## src/rtl/sdram_arbiter.sv

```systemverilog
// rtl/sdram_arbiter.sv - SDRAM port arbiter: strict priority port 0, round-robin others, locked bursts, watchdog
module sdram_arbiter #(
    parameter int NUM_PORTS = 3,
    parameter int TIMEOUT   = 1024
) (
    input  logic                       i_clk,
    input  logic                       i_rst,
    input  logic [NUM_PORTS-1:0]       req_read,
    input  logic [NUM_PORTS-1:0]       req_write,
    input  logic [NUM_PORTS-1:0]       req_lock,
    input  logic [NUM_PORTS-1:0][22:0] req_addr,
    input  logic [NUM_PORTS-1:0][31:0] req_writedata,
    output logic [31:0]                req_readdata,
    output logic [NUM_PORTS-1:0]       req_finished,
    output logic                       mem_read,
    output logic                       mem_write,
    output logic [22:0]                mem_addr,
    output logic [31:0]                mem_writedata,
    input  logic [31:0]                mem_readdata,
    input  logic                       mem_finished,
    output logic [1:0]                 grant_id,
    output logic                       timeout_err
);
    localparam int WDW = $clog2(TIMEOUT);

    typedef enum logic [1:0] {IDLE, BUSY, LOCKED} state_t;

    state_t             state, state_n;
    logic [1:0]         rr_ptr;
    logic [WDW-1:0]     wd_cnt;
    logic [NUM_PORTS-1:0] req_any;
    logic               win_valid, hi_found, lo_found;
    logic [1:0]         win_id, hi_id, lo_id;
    logic               launch, finish, abort;
    logic [1:0]         launch_id;

    assign req_any      = req_read | req_write;
    assign req_readdata = mem_readdata;

    // Round-robin search: ports above rr_ptr first, then wrap back to port 1.
    always_comb begin
        hi_found = 1'b0;
        hi_id    = 2'd0;
        lo_found = 1'b0;
        lo_id    = 2'd0;
        for (int i = 1; i < NUM_PORTS; i++) begin
            if (!hi_found && i > int'(rr_ptr) && req_any[i]) begin
                hi_found = 1'b1;
                hi_id    = 2'(i);
            end
        end
        for (int i = 1; i < NUM_PORTS; i++) begin
            if (!lo_found && i <= int'(rr_ptr) && req_any[i]) begin
                lo_found = 1'b1;
                lo_id    = 2'(i);
            end
        end
        win_valid = req_any[0] | hi_found | lo_found;
        if (req_any[0])
            win_id = 2'd0;
        else if (hi_found)
            win_id = hi_id;
        else
            win_id = lo_id;
    end

    always_ff @(posedge i_clk) begin
        if (i_rst)
            state <= IDLE;
        else
            state <= state_n;
    end

    always_comb begin
        state_n   = state;
        launch    = 1'b0;
        launch_id = grant_id;
        finish    = 1'b0;
        abort     = 1'b0;
        case (state)
            IDLE: begin
                if (win_valid) begin
                    launch    = 1'b1;
                    launch_id = win_id;
                    state_n   = BUSY;
                end
            end
            BUSY: begin
                if (mem_finished) begin
                    finish  = 1'b1;
                    state_n = req_lock[grant_id] ? LOCKED : IDLE;
                end else if (wd_cnt == WDW'(TIMEOUT - 1)) begin
                    abort   = 1'b1;
                    state_n = IDLE;
                end
            end
            LOCKED: begin
                if (req_any[grant_id]) begin
                    launch  = 1'b1;
                    state_n = BUSY;
                end else if (!req_lock[grant_id]) begin
                    state_n = IDLE;
                end
            end
            default: state_n = IDLE;
        endcase
    end

    // Completion is routed only to the owner and only while a transaction is live.
    always_comb begin
        req_finished = '0;
        if (state == BUSY && mem_finished)
            req_finished[grant_id] = 1'b1;
    end

    always_ff @(posedge i_clk) begin
        if (i_rst) begin
            mem_read      <= 1'b0;
            mem_write     <= 1'b0;
            mem_addr      <= '0;
            mem_writedata <= '0;
            grant_id      <= 2'd0;
            rr_ptr        <= 2'(NUM_PORTS - 1);
            wd_cnt        <= '0;
            timeout_err   <= 1'b0;
        end else begin
            timeout_err <= abort;
            if (launch) begin
                mem_read      <= req_read[launch_id];
                mem_write     <= req_write[launch_id] & ~req_read[launch_id];
                mem_addr      <= req_addr[launch_id];
                mem_writedata <= req_writedata[launch_id];
                grant_id      <= launch_id;
                wd_cnt        <= '0;
                if (launch_id != 2'd0)
                    rr_ptr <= launch_id;
            end else if (finish || abort) begin
                mem_read  <= 1'b0;
                mem_write <= 1'b0;
            end else if (state == BUSY) begin
                wd_cnt <= wd_cnt + 1'b1;
            end
        end
    end
endmodule

```

## config.mk

```make
export PLATFORM = ihp-sg13g2
export DESIGN_NAME = sdram_arbiter
export DESIGN_NICKNAME = d
export VERILOG_FILES = /design/src/rtl/sdram_arbiter.sv
export SDC_FILE = /design/constraint.sdc
export NUM_CORES = 1
export LEC_CHECK = 0
export BUFFER_PORTS_ARGS = -buffer_cell sg13g2_buf_2
export CORE_MARGIN = 17
export CORE_UTILIZATION = 40
export DETAILED_ROUTE_END_ITERATION = 7
export HOLD_SLACK_MARGIN = 0.1
export PLACE_DENSITY = 0.72
export REMOVE_ABC_BUFFERS = 1
export SLEW_MARGIN = 15
export SYNTH_ARGS = -nofsm -noshare
export SYNTH_HDL_FRONTEND = slang
export SYNTH_SLANG_ARGS = --single-unit
```

## constraint.sdc

```tcl
create_clock -name i_clk -period 2.42 [get_ports i_clk]
set_input_delay 0.484 -clock i_clk [delete_from_list [all_inputs] [get_ports i_clk]]
set_output_delay 0.484 -clock i_clk [all_outputs]
set_load 0.005 [all_outputs]
```

Yosys cells after proc, flatten, opt, wreduce, memory -nomap -nowiden
Index checks and enable logic that the tools add are counted.
{ "op_classes": {"add_sub_neg": 1, "order_cmp": 7, "eq_ne": 6, "mux": 45, "bitwise_logic": 6, "n_reduce_logical": 18} }
{ "ops": {"columns": ["cell", "count"], "rows": [
  ["binary-select mux 32 bit (select 2 bit)", 1],
  ["binary-select mux 23 bit (select 2 bit)", 1],
  ["2-to-1 mux 32 bit", 1],
  ["2-to-1 mux 2 bit", 12],
  ["2-to-1 mux 23 bit", 1],
  ["2-to-1 mux 1 bit", 21],
  ["adder 10 x 1 -> 10 bit (second input constant)", 1],
  ["== test 10 bit (second input constant)", 1],
  ["binary-select mux 1 bit (select 2 bit)", 4],
  ["logical AND 1 bit", 8],
  ["less-than comparator 2 x 3 -> 1 bit (second input constant)", 2],
  ["!= test 3 bit (second input constant)", 2],
  ["one-hot mux 2 bit (3 select lines)", 1],
  ["AND reduction 2 bit", 2],
  ["nonzero test 2 bit", 2],
  ["2-to-1 mux 3 bit", 1],
  ["bitwise OR 3 bit", 1],
  ["AND reduction 3 bit", 1],
  ["demux 1 bit (select 2 bit)", 1],
  ["== test 2 x 1 -> 1 bit (second input constant)", 1],
  ["== test 2 bit (second input constant)", 1],
  [">= comparator 2 x 1 -> 1 bit (second input constant)", 1],
  ["greater-than comparator 1 x 2 -> 1 bit (first input constant)", 1],
  ["greater-than comparator 2 bit (first input constant)", 1],
  ["other kinds (11)", 14]
]} }
{ "totals": {"regBits": 74, "inputBits": 209, "out_inout_bits": 95, "wordCells": 92} }

Logic depth before layout (Yosys ltp)
Gate-level depths: netlist of run 1.
{ "depth": {"depth_word": 16, "ltp_mapped": 9, "depth_no_buf": 6} }

Worst setup path after synthesis of run 1
No wires, ideal clock.
{ "synth_timing": {"kind": "input port to flip-flop", "start": "in req_read[1]", "end": "reg mem_writedata[19]", "setup_time_ns": 0.121, "arrival_ns": 1.443, "required_time_ns": 2.299, "slack_ns": 0.856, "stages": 9, "path_buffers": 3, "path_cell_list": "or4_1 > o21ai_1 > a21o_2 > buf_8 > buf_16 > buf_16 > mux2_2 > nand2_1 > nand2_1"} }
{ "synth_between": {"elab_chain_cells": 13, "word_cells_on_any_way": 30, "classes_between": "mux: 19; bitwise: 3; reduce/logical: 8"} }
{ "synth_lines": {"columns": ["item", "line", "text"], "rows": [
  ["start: declaration", "8", "input logic [NUM_PORTS-1:0] req_read,"],
  ["bitwise OR 3 bit (*)", "37", "assign req_any = req_read | req_write;"],
  ["logical AND 1 bit, on equally long branches", "53, 47", null],
  ["2-to-1 mux 1 bit, on equally long branches", "53, 47", null],
  ["zero test 1 bit, on equally long branches", "53, 47", null],
  ["logical AND 1 bit, on equally long branches (2 in series)", "53, 47", null],
  ["2-to-1 mux 2 bit, or another cell as far along", "53", "if (!lo_found && i <= int'(rr_ptr) && req_any[i]) begin"],
  ["2-to-1 mux 2 bit or bitwise OR 1 bit (tied branches)", "61, 58", null],
  ["2-to-1 mux 2 bit or bitwise OR 1 bit (tied branches)", "59, 58", null],
  ["2-to-1 mux 2 bit", "82", "if (win_valid) begin"],
  ["2-to-1 mux 2 bit", "80", "case (state)"],
  ["binary-select mux 32 bit (select 2 bit)", "132", "mem_writedata <= req_writedata[launch_id];"],
  ["2-to-1 mux 32 bit (not written as such)", "132", null],
  ["end signal: assignment", "132", null],
  ["end: declaration", "18", "output logic [31:0] mem_writedata,"]
]} }
Mark *: on every way between the ends. The rest lies on a longest branch, timed or not. The select of a mux whose other input is x is not followed.
A chain may end at the register's enable or synchronous reset.

Final worst setup path of run 1
{ "layout_timing": {"start": "reg grant_id[1]", "end": "reg mem_writedata[5]"} }
{ "layout_between": {"elab_chain_cells": 4, "word_cells_on_any_way": 8, "classes_between": "mux: 8"} }
{ "layout_lines": {"columns": ["item", "line", "text"], "rows": [
  ["start: declaration", "21", "output logic [1:0] grant_id,"],
  ["start signal: assignment", "133", "grant_id <= launch_id;"],
  ["binary-select mux 1 bit (select 2 bit) or 2-to-1 mux 2 bit (tied branches)", "98, 82", null],
  ["2-to-1 mux 1 bit (not written as such) or 2-to-1 mux 2 bit (tied branches)", "98, 80", null],
  ["2-to-1 mux 1 bit or binary-select mux 32 bit (select 2 bit) (tied branches)", "98, 132", null],
  ["one-hot mux 1 bit (2 select lines) or 2-to-1 mux 32 bit (tied branches)", "80, 132", null]
]} }
Parallel ways exist; a longest one is shown, timed or not. The select of a mux whose other input is x is not followed.

==> results.toml, run 1 <==
[critical_path]
r2r-start = "grant_id[1]"
ff2ff_path_depth = 10
end_kind = "flop"
start_kind = "flop"
rr_endpoint = "mem_writedata[5]"
critPathKind = "reg -> reg"
rrSetupSlack_ns = 0.63
startpoint = "grant_id[1]"
critPathMaxFanout = 8
worst-endpoint-arrival_ns = 1.95
cp.required_ns = 2.59
crit_path_end = "mem_writedata[5]"

[drt]
drt-vias-per-instance = 5.246
drc = 0
wirelength_um = 20810
drt_iter0_drc = 248
vias = 4160
drt-wirelength-per-cell_um = 26.24
ant_nets = 0
dr.pass1.iters = 4

[final_layout]
antennaDiodeCount = 0
layout_commonest_cell = "buf_2"
final_cells = 793
drive_gt1_frac = 0.4124
multiInputGateArea_um2 = 3596
final_net_count = 998
final_cell_mix = "buf_2 (241), nand2_1 (103), dfrbpq_1 (74), tiehi (74), a22oi_1 (57)"
area_growth_pct = 29.89
final.fill_count = 1266
seq_area_um2 = 3625

[cts]
postCtsSetupRepairBufs = 0
insertion_delay_ns = 0.29
root_buffer = "buf_8"
numCtsBuffers = 17
clkSinkCount = 74
hold_buffers = 0
clk_path_buf_depth = 2
clk_pin_slew_ns = 0.03
htreeDepth = 4
cts_tree = "built"
ctsResizeCount = 0

[synthesis]
synth_top_area_frac = 0.4234
synth.cell_area_um2 = 8564
syn_avg_cell_area_um2 = 18.07
ys.flop_type = "dfrbpq_1"
syn_inst = 474
synth-seq-cells = 74
synth_area_leader_cell = "dfrbpq_1"
yosysSeqAreaShare = 0.4234
synth.top_cells.by_area = "dfrbpq_1 (42%), mux2_2 (10%), nand2_1 (8.7%), buf_16 (8.5%), a22oi_1 (7.2%)"
ys_warn_count = 1
synth_cell_types = 36

[pwr]
p_leak_nw = 677.0
power_density_nw_per_um2 = 327.2
vdd_drop_max_uv = 5262
power_mw = 3.640

[sta]
maxSlewHeadroom = 0.8098
skew_ns = 0.007146
rsz0062_at_grt = "false"
worstMarginPinSlew_ns = 0.4768
drv_fanout = 1
fin_ws_ns = 0.6341
setup_viol = 0
final_max_slew_viol_count = 0
timing.fmax_ghz = 0.5599
hold_violations = 0
final.min_clock_period_ns = 1.786
fin_crit_sh = 0.7380

[run]
maxCapViolCount = 0

[global_routing]
grt_max_degree = 17
first_global_vias = 4499
antenna_found_initial = 0
track_usage = 0.08354
grt_pass1_wl_um = 30640
grt-ovfl-total = 0

[floorplan]
num_rows = 38
well_tap_count = 0
die_y_um = 180.3
initial_utilization = 0.4086
dieArea_um2 = 32520
die_w_um = 180.3
core_area_um2 = 20960
io_pins = 304

[placed_design]
dp_slack_ns = 0.3284
port_buffers = 239
dp_cells = 770
globalplace.congestion = 0.5955
dp_hpwl_um = 17400

[outcome]
status = "complete, but fails checks"
violations = "max-fanout violations"

[worst_hold_path]
holdCritPathClass = "reg -> reg"
-- worst min path at each step --
stage | startpoint | to | slack (ns) | depth (start not counted)
3_5_place_dp | rr_ptr[0] | rr_ptr[0] | 0.30 | 2
6_report | mem_read | mem_read | 0.31 | 2
5_1_grt | mem_writedata[27] | mem_writedata[27] | 0.32 | 2
2_1_floorplan | rr_ptr[0] | rr_ptr[0] | 0.28 | 2
3_3_place_gp | wd_cnt[9] | wd_cnt[9] | 0.30 | 2
4_1_cts | mem_read | mem_read | 0.31 | 2
-- cell families after synthesis --
logic type,Yosys count,share of synthesized area
buffers and inverters,73,0.1560
flip-flops,74,0.4234
AND/OR/NAND/NOR,183,0.1784
multiplexers,56,0.1280
AO/OA/AOI/OAI,80,0.1015
XOR/XNOR,7,0.01187
other,1,0.0008477
-- cells in the mapped netlist, types with 3 or more instances --
cell type	number
dfrbpq_1	74
a22oi_1	57
nand2_1	103
and2_1	3
mux2_2	44
buf_1	33
nand2b_1	3
mux2_1	12
inv_1	10
a221oi_1	4
nor3_1	6
nor2b_1	9
nand3_1	8
xor2_1	6
a21oi_1	8
nor2_1	19
o21ai_1	7
buf_8	13
nand2_2	16
buf_16	16
and3_1	3
-- sequential cells by signal, indices dropped and copies added, names as in the netlist --
name           flops
rr_ptr             2
timeout_err        1
mem_read           1
state              2
mem_write          1
mem_writedata     32
grant_id           2
mem_addr          23
wd_cnt            10
-- metal layers --
| layer | part of all wire | wire, um | vias up | global-route usage |
|---|---|---|---|---|
| Metal1 | - | - | 2222 | - |
| Metal2 | 0.49 | 10270 | 1836 | 0.1889 |
| Metal3 | 0.47 | 9808 | 82 | 0.1432 |
| Metal4 | 0.017 | 364 | 20 | 0.0006860 |
| Metal5 | 0.018 | 368 | - | 0.005628 |
-- power by group --
part / internal [mW] / switching (mW)
logic: 0.237 / 0.185
registers: 1.77 / 0.0331
clock network: 0.994 / 0.416
total: 3.01 / 0.635
-- final cells by class --
| cell class | count | share of cell area |
|---|---|---|
| multi-input combinational | 326 | 0.3233 |
| clock inverter | 6 | 0.002936 |
| clock buffer | 17 | 0.06736 |
| inverter | 10 | 0.004893 |
| timing repair buffer | 286 | 0.2274 |
| tie | 74 | 0.04828 |
| sequential | 74 | 0.3259 |
-- worst max-delay path, cell delays in order (launching register included) --
cell,delay [ns]
dfrbpq_1,0.20
buf_1,0.17
nor2b_2,0.15
a22oi_1,0.16
a21o_2,0.20
nor4_2,0.16
buf_1,0.22
buf_8,0.14
buf_1,0.12
a22oi_1,0.10
nand2_1,0.04
-- metrics by stage --
stage	instance area (um2)	util	hold slack [ns]	TNS [ns]
after floorplan	7813	-	0.2793	-23.28
after global placement	10340	0.4934	0.3011	0
after detailed placement	10340	0.4934	0.3035	0
after CTS	11120	0.5307	0.3123	0
after global routing	11120	0.5307	0.3246	0
final	11120	0.5307	0.3112	0
Power figures use the tool's default switching activity.
==> inputs of run 2 (changes only) <==
--- a/config.mk
+++ b/config.mk
@@ -10,7 +10,7 @@
 export CORE_UTILIZATION = 40
 export DETAILED_ROUTE_END_ITERATION = 7
 export HOLD_SLACK_MARGIN = 0.1
-export PLACE_DENSITY = 0.72
+export PLACE_DENSITY = 0.75
 export REMOVE_ABC_BUFFERS = 1
 export SLEW_MARGIN = 15
 export SYNTH_ARGS = -nofsm -noshare
==> constraint.sdc (replaced) <==
create_clock -name i_clk -period 1.6 [get_ports i_clk]
set_input_delay 0.32 -clock i_clk [delete_from_list [all_inputs] [get_ports i_clk]]
set_output_delay 0.32 -clock i_clk [all_outputs]
set_load 0.005 [all_outputs]
==> results.toml, run 2 (same netlist as run 1, synthesis figures left out) <==
[outcome]
status = "complete, but fails checks"
violations = "max-fanout violations"

[worst_hold_path]
holdCritPathClass = "in -> reg"

[sta]
skew_ns = 0.01254
final_max_slew_viol_count = 0
fin_crit_sh = 0.9133
tns_ns = 0
hold_violations = 0
drv_fanout = 1
timing.fmax_ghz = 0.6843
final.min_clock_period_ns = 1.461
rsz0062_at_grt = "false"
setup_viol = 0
worstMarginPinSlew_ns = 0.3073
fin_ws_ns = 0.1387
maxSlewHeadroom = 0.8775

[critical_path]
cp.required_ns = 1.28
start_kind = "flop"
worst-endpoint-arrival_ns = 1.14
end_kind = "output pin"
critPathKind = "reg -> out"
critPathMaxFanout = 6

[cts]
htreeDepth = 4
postCtsSetupRepairBufs = 0
numCtsBuffers = 17
clk_pin_slew_ns = 0.03
ctsResizeCount = 0
clkSinkCount = 74
cts_tree = "built"
root_buffer = "buf_8"
insertion_delay_ns = 0.30
hold_buffers = 0
clk_path_buf_depth = 2

[final_layout]
multiInputGateArea_um2 = 3596
final_cell_mix = "buf_2 (245), nand2_1 (103), dfrbpq_1 (74), tiehi (74), a22oi_1 (57)"
antennaDiodeCount = 0
largest_register_ffs = 32
drive_gt1_frac = 0.4457
final_cells = 801
seq_area_um2 = 3625
final.fill_count = 1166
top_register = "mem_writedata"
final_net_count = 1006
area_growth_pct = 35.53
reg_top3 = "mem_writedata (32), mem_addr (23), wd_cnt (10)"
layout_commonest_cell = "buf_2"
design_area_um2 = 11610

[drt]
drt-wirelength-per-cell_um = 26.46
drt_iter0_drc = 238
wl_metal3_um = 10250
drc = 0
wirelength_um = 21190
vias = 4199
wl_metal4_um = 154
ant_nets = 0
dr.pass1.iters = 4
metal2_length_um = 10540
drt-vias-per-instance = 5.242

[run]
maxCapViolCount = 0

[floorplan]
die_w_um = 180.3
well_tap_count = 0
die_y_um = 180.3
core_area_um2 = 20960
io_pins = 304
initial_utilization = 0.4086
num_rows = 38
dieArea_um2 = 32520

[global_routing]
track_usage = 0.08700
grt_max_degree = 17
first_global_vias = 4628
grt_pass1_wl_um = 31970
antenna_found_initial = 0
grt-ovfl-total = 0

[placed_design]
post_dp_cell_area_um2 = 10820
globalplace.congestion = 0.5968
dp_hpwl_um = 17820
port_buffers = 239
dp_cells = 778
dp_slack_ns = 0.01131

[pwr]
p_leak_nw = 674.3
power_mw = 5.595
power_density_nw_per_um2 = 482.1
vdd_drop_max_uv = 7198
-- run 2: cell count changes in the layout (fill, tap and decap cells not counted), sizes merged --
cell,before,now
buf,303,311
-- run 2: path summary, 6_finish.rpt --
kind	slack, ns	start	cells past startpoint	to
hold reg to reg	0.31	wd_cnt[9]	2	wd_cnt[9]
setup / recovery	0.14	state[0]	4	req_finished[0]
setup reg to reg	0.15	state[0]	8	mem_addr[0]
hold / removal	0.22	req_addr[49]	3	mem_addr[3]
-- run 2: final cells by class --
class / count / area share
flip-flops and latches: 74 / 0.3123
multi-input cells: 326 / 0.3098
repair buffers: 294 / 0.2595
clock buffers: 17 / 0.06456
tie cells: 74 / 0.04627
inverters: 10 / 0.004690
clock inverters: 6 / 0.002814
-- run 2: layer usage --
layer	GRT usage	vias to the layer above	part of all wire
Metal5	0.003929	-	0.012
Metal1	-	2243	-
Metal2	0.1963	1876	0.50
Metal4	0	16	0.0073
Metal3	0.1518	64	0.48
-- run 2: worst max-delay path, stage by stage, from the launching register on --
cell      delay [ns]
dfrbpq_1        0.25
nor2b_1         0.20
nand2_1         0.18
nor3_1          0.11
buf_2           0.11
-- run 2: power breakdown --
part	total, mW	switching (mW)	internal (mW)
Clock	2.14	0.632	1.50
Sequential	2.74	0.0524	2.68
Combinational	0.722	0.295	0.427
-- run 2: through the flow --
stage,hold WS (ns),util
2_1_floorplan,0.2793,-
3_3_place_gp,0.3003,0.5164
3_5_place_dp,0.3013,0.5164
4_1_cts,0.2070,0.5538
5_1_grt,0.1848,0.5538
6_report,0.2227,0.5538
